### src/rtl/pc_redirect_ctrl.sv
// pc_redirect_ctrl: fetch PC register with prioritised branch/jr/jump redirect,
// stall-time parking of redirects and IF/ID, ID/EX flush generation.
`default_nettype none

module pc_redirect_ctrl #(
  parameter logic [31:0] RESET_PC = 32'h0000_0000
) (
  input  logic        clk_i,
  input  logic        reset_i,
  input  logic        stall_i,
  input  logic        branch_taken_i,
  input  logic [31:0] branch_address_i,
  input  logic        jr_valid_i,
  input  logic [31:0] jr_address_i,
  input  logic        jump_valid_i,
  input  logic [31:0] jump_address_i,
  output logic [31:0] pc_out_o,
  output logic [31:0] pc_add_result_o,
  output logic        flush_if_o,
  output logic        flush_id_o,
  output logic        pending_o,
  output logic        align_err_o,
  output logic [15:0] redirect_count_o
);

  localparam logic [0:0] ST_RUN     = 1'b0;
  localparam logic [0:0] ST_PENDING = 1'b1;

  logic [0:0]  state_q, state_d;
  logic [31:0] pc_q, pc_d;
  logic [31:0] pend_tgt_q, pend_tgt_d;
  logic        pend_br_q, pend_br_d;
  logic        align_q, align_d;
  logic [15:0] cnt_q, cnt_d;

  logic        req_any;
  logic [31:0] req_tgt;
  logic        apply;
  logic [31:0] app_tgt;
  logic        app_br;

  // A branch belongs to the older instruction, so it wins over anything in ID.
  assign req_any = branch_taken_i | jr_valid_i | jump_valid_i;
  assign req_tgt = branch_taken_i ? branch_address_i :
                   jr_valid_i     ? jr_address_i     : jump_address_i;

  always_comb begin
    state_d    = state_q;
    pc_d       = pc_q;
    pend_tgt_d = pend_tgt_q;
    pend_br_d  = pend_br_q;
    align_d    = align_q;
    cnt_d      = cnt_q;
    apply      = 1'b0;
    app_tgt    = pend_tgt_q;
    app_br     = 1'b0;

    case (state_q)
      ST_RUN: begin
        if (req_any) begin
          if (stall_i) begin
            pend_tgt_d = req_tgt;
            pend_br_d  = branch_taken_i;
            state_d    = ST_PENDING;
          end else begin
            apply   = 1'b1;
            app_tgt = req_tgt;
            app_br  = branch_taken_i;
          end
        end else if (!stall_i) begin
          pc_d = pc_q + 32'd4;
        end
      end
      ST_PENDING: begin
        // ID-stage requests here are duplicates of the held instruction or wrong-path.
        if (stall_i) begin
          if (branch_taken_i) begin
            pend_tgt_d = branch_address_i;
            pend_br_d  = 1'b1;
          end
        end else begin
          apply   = 1'b1;
          app_tgt = branch_taken_i ? branch_address_i : pend_tgt_q;
          app_br  = branch_taken_i | pend_br_q;
          state_d = ST_RUN;
        end
      end
      default: state_d = ST_RUN;
    endcase

    if (apply) begin
      pc_d = {app_tgt[31:2], 2'b00};
      if (app_tgt[1:0] != 2'b00) align_d = 1'b1;
      if (cnt_q != 16'hFFFF) cnt_d = cnt_q + 16'd1;
    end
  end

  always_ff @(posedge clk_i) begin
    if (reset_i) begin
      state_q    <= ST_RUN;
      pc_q       <= RESET_PC;
      pend_tgt_q <= 32'h0000_0000;
      pend_br_q  <= 1'b0;
      align_q    <= 1'b0;
      cnt_q      <= 16'h0000;
    end else begin
      state_q    <= state_d;
      pc_q       <= pc_d;
      pend_tgt_q <= pend_tgt_d;
      pend_br_q  <= pend_br_d;
      align_q    <= align_d;
      cnt_q      <= cnt_d;
    end
  end

  assign pc_out_o         = pc_q;
  assign pc_add_result_o  = pc_q + 32'd4;
  assign flush_if_o       = apply & ~reset_i;
  assign flush_id_o       = apply & app_br & ~reset_i;
  assign pending_o        = (state_q == ST_PENDING);
  assign align_err_o      = align_q;
  assign redirect_count_o = cnt_q;

endmodule

`default_nettype wire

### config.mk
export PLATFORM = asap7
export DESIGN_NAME = pc_redirect_ctrl
export DESIGN_NICKNAME = d
export VERILOG_FILES = /design/src/rtl/pc_redirect_ctrl.sv
export SDC_FILE = /design/constraint.sdc
export NUM_CORES = 1
export LEC_CHECK = 0
export BUFFER_PORTS_ARGS = -buffer_cell BUFx2_ASAP7_75t_R
export CAP_MARGIN = 25
export CORE_UTILIZATION = 49
export CORNER = WC
export DETAILED_ROUTE_END_ITERATION = 7
export GPL_ROUTABILITY_DRIVEN = 0
export PLACE_DENSITY = 0.79
export SYNTH_ARGS = -nofsm -noshare
export SYNTH_HDL_FRONTEND = slang
export SYNTH_SLANG_ARGS = --single-unit
### constraint.sdc
# times in ps, capacitances in fF
create_clock -name clk_i -period 426 [get_ports clk_i]
set_clock_uncertainty 20 [all_clocks]
set_input_delay 21.3 -clock clk_i [delete_from_list [all_inputs] [get_ports clk_i]]
set_output_delay 21.3 -clock clk_i [all_outputs]
set_load 10 [all_outputs]
==> qor.csv, run 1 <==
stage,metric,value,unit
placement,setup slack at placement,-66.22,ps
global_routing,pin count of the biggest net entering global routing,34,
global_routing,gr usage total,11.77,%
floorplan,std cell rows,49,
floorplan,initial core utilization,49.93,%
setup_path,Critical Path Sink Type,output port,
yosys,"top cells by area, synth","DFFHQNx1 27%, BUFx2 6.3%, AND2x2 5.3%",
drt,Vias per Instance,7.212,
global_routing,GRT overflow,0,
yosys,leading area contributor after synthesis,DFFHQNx1,
timing,setup TNS,-3559,ps
timing,Max Freq,1753,MHz
yosys,Synth Cell Area,88.46,µm²
setup_path,Critical Path AT,529,ps
finish,share of layout cells above drive strength 1,54.12,%
timing,max_slew headroom,42.10,%
yosys,warning count from the yosys run,1,
setup_path,cell repeated most along the worst path,BUFx3,
timing,final slew viol count,0,
drt,routed wire length,2371,µm
power,Lkg Pwr,1.632,µW
drt,DRC,0,
setup_path,critical path depth in cells,7,
setup_path,RR Endpoint,pc_out_o[28],
hold_path,worst hold path type,input pin to flip-flop,
setup_path,critical path class,flip-flop to output port,
drt,Pre-antenna DRT Iters,4,
setup_path,Buf/Inv on CP,3,
clock_tree,CTS tree,built,
placement,DP HPWL,1825,µm
timing,# setup viols final,48,
finish,Layout area overhead,33.77,%
floorplan,DIE AREA,238.2,µm²
power,PD cells,4838,nW/µm²
setup_path,Worst Setup Start Kind,flip-flop,
yosys,Adder-Cell Fraction of Synth Area,0,%
clock_tree,CTS max path bufs,2,
yosys,most used flip-flop cell after synthesis,DFFHQNx1,
global_routing,vias in the first global route,7418,
clock_tree,H-tree lvl count,3,
timing,setup ws final,-144.4,ps
yosys,ys async rst share,0,%
floorplan,chip width,15.44,µm
timing,fin crit period,570.4,ps
floorplan,Die H,15.44,µm
setup_path,Worst R2R Setup Slack,-66,ps
setup_path,max incr delay on CP,98,ps
job,Max Cap Viol,0,
yosys,Cells after Synth,753,
setup_path,cells on worst reg2reg path,7,
yosys,mean cell area of the mapped netlist,0.1175,µm²
timing,unrepaired setup endpoints after global routing,yes,
clock_tree,Worst-path clk slew,36,ps
timing,crit share post-route,133.9,%
yosys,#FFs+latches synth,81,
setup_path,"critical path, cell by cell","OR5x1, OR4x1, BUFx3, BUFx3, OAI21x1, AND2x4, BUFx12f",
timing,Tightest Pin Transition,185.3,ps
setup_path,Worst Path Required,385,ps
drt,routed via count,8063,
global_routing,first-pass GRT wire length,3655,µm
setup_path,reg2reg start,pc_out_o[2],
clock_tree,CTS buffer count,9,
drt,Iter 0 DRT Violations,191,
status,failing checks,setup timing,
setup_path,CP Launch Point,pc_out_o[2],
setup_path,family with the most delay on the worst path,simple AND/OR/NAND/NOR gates,
finish,fin area,118.3,µm²
finish,Filler Cell Count,894,
status,status,"complete, but fails checks",
clock_tree,Root Buffer,BUFx4,
yosys,post-synthesis xor/xnor area fraction,4.714,%
floorplan,Ports,186,
drt,Routed wire per std cell,2.121,µm
yosys,Netlist cell types,37,
hold_path,hold path cells,5,
setup_path,CP Capture Point,pc_add_result_o[19],
clock_tree,CTS Sinks,81,
yosys,Post-synth top cells,"82 x INVx1, 81 x DFFHQNx1, 76 x BUFx2, 54 x AND2x2, 50 x OR3x1",
setup_path,Crit Path Max Fanout,5,
placement,Port Buf Inserts,181,
yosys,post-synthesis sequential area ratio,26.70,%
yosys,post-synthesis compound-gate area fraction,31.17,%
clock_tree,"Clk Latency, worst-skew pair",96,ps
yosys,top-area cell type share of the netlist area,26.70,%
finish,Antenna Cells,0,
drt,"antenna viol nets, final",0,
finish,nets,1118,
floorplan,core area,177.2,µm²
placement,DP Area,107.3,µm²
yosys,top-count cell post-synth,INVx1,
yosys,simple-gate share of the synthesized area,26.55,%
timing,endpoints failing hold,0,
yosys,main combinational cell family by area after synthesis,compound AO/OA/AOI/OAI gates,
power,Worst IR Drop VDD,1.784,mV
setup_path,Critical Path Slowest Stage Cell,DFFHQNx2,
==> report_power, final <==
part	total, µW	internal [µW]	switching (µW)
clock	167	104	63.0
sequential	199	191	7.02
combinational	207	91.6	114
==> stage by stage <==
stage                     hold WS [ps]  cells  power (µW)  util [%]
final                            2.513   1118       572.5     66.79
after global routing             1.087   1118       585.9     66.79
after CTS                       0.1224   1101       566.7     65.08
after detailed placement         63.96   1047       392.8     60.56
after global placement           63.71   1047       391.6     60.56
after floorplan                  37.22    756       350.5         -
==> layer usage <==
metal  part of all wire [%]  track usage, %  up-vias  wire (µm)
M1                        -               -     3124          -
M2                       37           27.19     4239        874
M3                       47           22.61      585       1111
M4                       12           3.472      115        280
M5                      4.4           4.134        0        104
M6                        0               0        0          0
M7                        0               0        -          0
==> what timing repair did <==
action,CTS,global route
pin swaps,11,24
setup endpoints to repair,52,60
endpoints found under the hold margin,28,1
setup buffers,14,18
hold buffers,25,1
resized for setup,89,45
cloned,0,2
==> how the worst min path moves through the flow <==
stage                endpoint           startpoint
4_1_cts          pc_out_o[18]   jump_address_i[18]
6_report          pc_out_o[6]  branch_address_i[6]
2_1_floorplan   pend_tgt_q[3]              reset_i
5_1_grt         pend_tgt_q[3]    jump_address_i[3]
3_3_place_gp   pend_tgt_q[19]       pend_tgt_q[19]
3_5_place_dp    pend_tgt_q[6]        pend_tgt_q[6]
==> flip-flops by register name, summed over array words and instances, names as in the netlist <==
name              count
align_err_o           1
pending_o             1
redirect_count_o     16
pend_br_q             1
pc_out_o             30
pend_tgt_q           32
==> worst reg2reg max path: cells and delay by family (launching register included) <==
| kind | cells | stage delay [ps] |
|---|---|---|
| simple gates | 3 | 218 |
| buf+inv | 2 | 81 |
| flops | 1 | 98 |
| compound gates | 2 | 57 |
==> placed cells by master, fill, tap and decap left out, drive strengths merged <==
cell / netlist / layout
AND2: 54 / 54
AND3: 25 / 25
AO21: 29 / 29
AO22: 14 / 14
AO221: 10 / 10
AO32: 5 / 5
AOI21: 30 / 30
AOI211: 13 / 13
AOI221: 1 / 1
BUF: 79 / 343
DFFHQN: 81 / 81
INV: 84 / 84
NAND2: 49 / 49
NAND3: 1 / 1
NOR2: 21 / 21
NOR3: 4 / 4
OA21: 35 / 35
OA211: 40 / 40
OA22: 4 / 4
OA221: 7 / 7
OA222: 2 / 2
OA31: 1 / 1
OA33: 1 / 1
OAI21: 23 / 23
OAI22: 9 / 9
OR2: 27 / 27
OR3: 50 / 50
OR4: 16 / 16
OR5: 11 / 11
TIELO: 1 / 4
XNOR2: 25 / 25
XOR2: 1 / 1
==> cells by family after synthesis <==
kind of cell | after synthesis
DFF | 81
buffers and inverters | 163
and+or+nand+nor | 258
AOI/OAI and AO/OA | 224
xor gates and xnor gates | 26
other | 1
==> cell type report <==
class	count	area, µm²	area share [%]
repair buffers	328	29.29	24.75
tie cells	4	0.1750	0.1479
well taps	98	2.858	2.415
inverters	84	3.820	3.228
clock buffers	15	2.756	2.329
flip-flops and latches	81	23.65	19.99
multi-input cells	508	55.78	47.14
Note: power is estimated with default switching activity, not from simulation.
==> run 2: changes to the inputs <==
--- a/config.mk
+++ b/config.mk
@@ -11,5 +11,6 @@
 export CORNER = WC
+export CTS_CLUSTER_DIAMETER = 50
 export DETAILED_ROUTE_END_ITERATION = 7
 export GPL_ROUTABILITY_DRIVEN = 0
-export PLACE_DENSITY = 0.79
+export PLACE_DENSITY_LB_ADDON = 0.05
 export SYNTH_ARGS = -nofsm -noshare
==> constraint.sdc (replaced) <==
# times in ps, capacitances in fF
create_clock -name clk_i -period 426 [get_ports clk_i]
set_clock_uncertainty 20 [all_clocks]
set_input_delay 42.6 -clock clk_i [delete_from_list [all_inputs] [get_ports clk_i]]
set_output_delay 42.6 -clock clk_i [all_outputs]
set_load 10 [all_outputs]
==> qor.csv, run 2 (synthesized netlist as in run 1, its figures left out) <==
stage,metric,value,unit,change
timing,max_slew headroom,40.75,%,-1.4 points
finish,share of layout cells above drive strength 1,53.58,%,-0.54 points
power,Worst IR Drop VDD,2.383,mV,+34%
clock_tree,Root Buffer,BUFx4,,
drt,Vias per Instance,7.156,,-0.78%
placement,DP Area,107.7,µm²,+0.37%
finish,max FFs per register,32,,unchanged
global_routing,first-pass GRT wire length,3797,µm,+3.9%
clock_tree,H-tree lvl count,3,,unchanged
placement,Port Buf Inserts,181,,unchanged
global_routing,gr usage total,12.28,%,+0.51 points
drt,routed wire length,2441,µm,+3.0%
floorplan,Die H,15.44,µm,unchanged
setup_path,max incr delay on CP,90,ps,-8 ps
timing,# setup viols final,51,,+6.3%
setup_path,Critical Path Slowest Stage Cell,OR5x1,,
drt,routed via count,7900,,-2.0%
job,Max Cap Viol,0,,unchanged
timing,setup TNS,-4782,ps,-1223 ps
floorplan,std cell rows,49,,unchanged
setup_path,Critical Path AT,531,ps,+2 ps
timing,crit share post-route,139.3,%,+5.5 points
timing,fin crit period,593.6,ps,+23.26 ps
setup_path,Critical Path Sink Type,output port,,
power,PD cells,4950,nW/µm²,+2.3%
timing,endpoints failing hold,0,,unchanged
power,Lkg Pwr,1.613,µW,-1.2%
status,status,"complete, but fails checks",,
finish,nets,1103,,-1.3%
finish,"commonest non-fill, non-tap cell in the layout",BUFx2,,
timing,setup ws final,-167.6,ps,-23.26 ps
clock_tree,CTS buffer count,9,,unchanged
finish,Filler Cell Count,972,,+8.7%
clock_tree,"Clk Latency, worst-skew pair",99,ps,+3 ps
global_routing,GRT overflow,0,,unchanged
floorplan,chip width,15.44,µm,unchanged
timing,Max Freq,1685,MHz,-3.9%
finish,Reg with most FFs,pend_tgt_q,,
floorplan,Ports,186,,unchanged
clock_tree,CTS tree,built,,
floorplan,initial core utilization,49.93,%,unchanged
drt,Pre-antenna DRT Iters,4,,unchanged
finish,fin area,116.9,µm²,-1.2%
status,failing checks,setup timing,,
drt,Iter 0 DRT Violations,201,,+5.2%
clock_tree,CTS max path bufs,2,,unchanged
global_routing,vias in the first global route,7458,,+0.54%
finish,most frequent cells in the layout,"233 x BUFx2, 79 x INVx1, 79 x DFFHQNx1, 50 x OR3x1, 48 x NAND2x1",,
timing,unrepaired setup endpoints after global routing,yes,,
timing,Hold Slack,6.898,ps,+4.385 ps
timing,Tightest Pin Transition,189.6,ps,+4.338 ps
setup_path,"critical path, cell by cell","OR5x1, BUFx3, OR3x1, BUFx3, OR4x1, XNOR2x2, BUFx6f",,
setup_path,Crit Path Max Fanout,3,,-2
drt,DRC,0,,unchanged
finish,Layout area overhead,32.21,%,
clock_tree,Worst-path clk slew,40,ps,+4 ps
drt,Routed wire per std cell,2.211,µm,+4.3%
placement,DP HPWL,1908,µm,+4.6%
finish,Antenna Cells,0,,unchanged
global_routing,pin count of the biggest net entering global routing,39,,+15%
floorplan,DIE AREA,238.2,µm²,unchanged
timing,final slew viol count,0,,unchanged
setup_path,Worst Path Required,363,ps,-21 ps
setup_path,Worst Setup Start Kind,flip-flop,,
drt,"antenna viol nets, final",0,,unchanged
finish,"Core Util, Final",66.01,%,-0.78 points
floorplan,core area,177.2,µm²,unchanged
clock_tree,CTS Sinks,81,,unchanged
setup_path,cell repeated most along the worst path,BUFx3,,
hold_path,worst hold path type,input pin to flip-flop,,
setup_path,critical path class,flip-flop to output port,,
-- run 2: final cells by class --
type | count | area [µm²] | share of cell area [%]
multi-input cells | 508 | 55.80 | 47.71
repair buffers | 313 | 27.47 | 23.49
flip-flops and latches | 81 | 23.65 | 20.22
inverters | 84 | 3.820 | 3.266
well taps | 98 | 2.858 | 2.444
clock buffers | 13 | 2.668 | 2.282
clock inverters | 3 | 0.5103 | 0.4364
tie cells | 4 | 0.1750 | 0.1496
-- run 2: path summary, 6_finish.rpt --
path                        startpoint             endpoint  slack (ps)  cells past startpoint
hold / removal    branch_address_i[14]       pend_tgt_q[14]           7                      5
setup / recovery           pc_out_o[6]  pc_add_result_o[31]        -168                      7
hold reg to reg          pend_tgt_q[6]        pend_tgt_q[6]          64                      1
setup reg to reg          pc_out_o[17]         pc_out_o[26]        -109                     10
-- run 2: per-layer routing --
layer | vias up | routed length [µm] | global-route usage [%]
M2 | 4131 | 950 | 28.95
M7 | - | 0 | 0
M3 | 569 | 1128 | 23.32
M5 | 0 | 95 | 3.965
M4 | 105 | 266 | 3.684
M6 | 0 | 0 | 0
M1 | 3095 | - | -
-- run 2: through the flow --
| stage | instances | setup slack (ps) | total power (µW) |
|---|---|---|---|
| after floorplan | 756 | -139.2 | 350.7 |
| after global placement | 1057 | -84.17 | 392.1 |
| after detailed placement | 1057 | -90.01 | 393.6 |
| after CTS | 1097 | -169.6 | 575.9 |
| after global routing | 1104 | -185.8 | 591.6 |
| final | 1104 | -167.6 | 578.9 |
-- run 2: worst max-delay path, delay by kind of cell, from the launching register on --
kind | cells | cell delay, ps
simple gates | 3 | 191
xor+xnor | 1 | 50
buf+inv | 3 | 105
flops | 1 | 86
-- run 2: power breakdown --
group	internal, µW	switching, µW	total [µW]
Sequential	191	6.98	198
Combinational	87.4	114	203
Clock	107	70.6	178
Total	385	192	579
-- run 2: repair_timing --
action                                 4_1_cts  5_1_grt
endpoints found under the hold margin       13        0
gates resized for setup                     99       42
pin swaps                                   18       17
hold buffers                                 5        0
setup buffers                               21       14
cloned                                       1        0
setup endpoints to repair                   53       61
==> run 3: changes to the inputs <==
Settings changed: ABC_AREA from default to 1, CORE_UTILIZATION 49 to 51.
==> qor.csv, run 3 <==
stage,metric,value,unit,change
status,status,"complete, but fails checks",,
status,failing checks,setup timing,,
timing,setup ws final,-97.88,ps,+69.74 ps
drt,M2 wire length,1101,µm,+16%
yosys,leading area contributor after synthesis,DFFHQNx1,,
setup_path,Worst Setup Start Kind,flip-flop,,
global_routing,GRT overflow,0,,unchanged
yosys,Synth Cell Area,104.9,µm²,+19%
floorplan,DIE AREA,267.1,µm²,+12%
timing,crit share post-route,123.0,%,-16 points
yosys,Cells after Synth,936,,+24%
floorplan,core area,200.9,µm²,+13%
yosys,most used flip-flop cell after synthesis,DFFHQNx1,,
yosys,warning count from the yosys run,1,,unchanged
global_routing,vias in the first global route,8567,,+15%
timing,Hold Slack,2.349,ps,-4.549 ps
job,Max Cap Viol,0,,unchanged
floorplan,Ports,186,,unchanged
finish,"commonest non-fill, non-tap cell in the layout",BUFx2,,
clock_tree,"Clk Latency, worst-skew pair",98,ps,about the same
setup_path,"critical path, cell by cell","NOR2x1, NAND2x1, NOR2x1, NAND2x2, NOR3x1, OR2x6, BUFx12f",,
yosys,Post-synth top cells,"135 x NOR2x1, 130 x NAND2x1, 93 x OAI21x1, 92 x INVx1, 81 x DFFHQNx1",,
yosys,top-area cell type share of the netlist area,22.51,%,-4.2 points
finish,max FFs per register,32,,unchanged
setup_path,Critical Path Slowest Stage Cell,DFFHQNx1,,
global_routing,first-pass GRT wire length,4325,µm,+14%
placement,DP HPWL,2242,µm,+17%
setup_path,max incr delay on CP,107,ps,+17 ps
finish,Reg with most FFs,pend_tgt_q,,
timing,Max Freq,1909,MHz,+13%
yosys,#FFs+latches synth,81,,unchanged
drt,routed wire length,2797,µm,+15%
yosys,ys async rst share,0,%,unchanged
timing,endpoints failing hold,0,,unchanged
setup_path,Critical Path Sink Type,output port,,
timing,setup TNS,-2316,ps,+2466 ps
clock_tree,CTS Sinks,81,,unchanged
timing,unrepaired setup endpoints after global routing,yes,,
finish,Post-Layout Cell Count,1353,,+23%
floorplan,initial core utilization,52.24,%,+2.3 points
yosys,top-count cell post-synth,NOR2x1,,
yosys,mean cell area of the mapped netlist,0.1121,µm²,-4.6%
finish,Antenna Cells,0,,unchanged
global_routing,gr usage total,12.70,%,+0.42 points
setup_path,cell repeated most along the worst path,NOR2x1,,
clock_tree,CTS buffer count,9,,unchanged
drt,M3 WL,1271,µm,+13%
drt,DRC,0,,unchanged
drt,Vias per Instance,6.845,,-4.3%
hold_path,worst hold path type,input pin to flip-flop,,
placement,Port Buf Inserts,181,,unchanged
finish,most frequent cells in the layout,"256 x BUFx2, 127 x NOR2x1, 105 x NAND2x1, 93 x OAI21x1, 83 x INVx1",,
finish,share of layout cells above drive strength 1,46.84,%,-6.7 points
clock_tree,H-tree lvl count,3,,unchanged
power,PD cells,4044,nW/µm²,-18%
setup_path,Critical Path AT,461,ps,-70 ps
drt,Pre-antenna DRT Iters,2,,-2
setup_path,Crit Path Max Fanout,3,,unchanged
drt,Routed wire per std cell,2.067,µm,-6.5%
drt,WL M4,326,µm,+23%
setup_path,Worst Path Required,363,ps,about the same
finish,nets,1346,,+22%
clock_tree,CTS tree,built,,
timing,# setup viols final,29,,-43%
power,Power Total,572.1,µW,-1.2%
timing,max_slew headroom,40.74,%,about the same
yosys,Netlist cell types,30,,-19%
timing,Tightest Pin Transition,189.6,ps,+0.03052 ps
timing,fin crit period,523.9,ps,-69.74 ps
floorplan,std cell rows,52,,+6.1%
drt,Iter 0 DRT Violations,154,,-23%
timing,final slew viol count,0,,unchanged
global_routing,pin count of the biggest net entering global routing,49,,+26%
drt,routed via count,9261,,+17%
floorplan,Die H,16.34,µm,+5.9%
finish,Layout area overhead,34.80,%,
clock_tree,CTS max path bufs,2,,unchanged
drt,"antenna viol nets, final",0,,unchanged
clock_tree,Root Buffer,BUFx4,,
setup_path,family with the most delay on the worst path,simple AND/OR/NAND/NOR gates,,
yosys,post-synthesis sequential area ratio,22.51,%,-4.2 points
yosys,"top cells by area, synth","DFFHQNx1 23%, NOR2x1 11%, NAND2x1 11%",,
clock_tree,Worst-path clk slew,43,ps,+3 ps
floorplan,chip width,16.34,µm,+5.9%
setup_path,Buf/Inv on CP,1,,-2
power,Lkg Pwr,1.962,µW,+22%
placement,DP Cell Count,1291,,+22%
setup_path,critical path class,flip-flop to output port,,
power,Worst IR Drop VDD,1.861,mV,-22%
[run 3: cell count changes in the layout (fill, tap and decap cells not counted), sizes merged, moves of 33 or more]
cell / change
AOI21: +50
OA211: -33
OAI21: +70
BUF: +40
OR3: -48
NOR2: +117
NAND2: +82
[run 3: kinds of logic (layout without fill, tap and decap cells)]
family | Yosys count | in the layout | share of synthesized area (%)
buffers and inverters | 158 | 468 | 8.544
other | 1 | 4 | 0.04168
AND/OR/NAND/NOR | 365 | 365 | 31.95
XOR/XNOR | 22 | 22 | 3.362
flip-flops | 81 | 81 | 22.51
AO/OA/AOI/OAI | 309 | 309 | 33.59
[run 3: cell type report]
cell class / count / area (µm²)
Clock buffer: 11 / 1.560
Clock inverter: 5 / 0.5249
Fill cell: 1136 / 59.44
Inverter: 97 / 4.549
Multi-Input combinational cell: 696 / 75.47
Sequential cell: 81 / 23.65
Tap cell: 104 / 3.033
Tie cell: 4 / 0.1750
Timing Repair Buffer: 355 / 32.51
[run 3: stage by stage]
step	utilization, %	setup WS [ps]	area (µm²)
floorplan	-	-40.05	107.5
global placement	64.43	-9.874	129.4
detailed placement	64.43	-15.14	129.4
CTS	69.19	-104.6	139.0
global route	70.41	-113.7	141.5
finish	70.41	-97.88	141.5
[run 3: tightest hold or removal path, stage by stage]
cell      delay, ps
BUFx2            24
OAI21x1          18
OAI21x1          18
AOI211x1         24
AOI211x1         17
[run 3: repair_timing]
action	4_1_cts	5_1_grt
gates resized for setup	137	54
pin swaps	57	36
hold buffers	15	0
endpoints found under the hold margin	10	0
endpoints found under the setup margin	43	77
setup buffers	21	16
cloned	0	1
[run 3: worst paths after layout]
check                   endpoint  slack (ps)  depth (start not counted)                from
max          pc_add_result_o[31]         -98                          7        pc_out_o[10]
min               pend_tgt_q[28]           2                          5  jump_address_i[28]
max reg2reg         pc_out_o[31]           1                          9        pc_out_o[10]
min reg2reg        pend_tgt_q[7]          70                          1       pend_tgt_q[7]
[run 3: metal layers]
layer,vias up,track usage (%),share of wire [%]
M7,-,0,0
M6,0,0,0
M5,0,3.125,3.5
M4,104,3.882,12
M3,604,23.89,45
M2,4902,31.07,39
M1,3651,-,-
[run 3: power by group]
part / internal, µW / leakage (µW) / switching (µW)
clock: 62.3 / 0.0382 / 72.2
sequential: 191 / 0.221 / 10.8
combinational: 98.9 / 1.70 / 135
total: 352 / 1.96 / 218
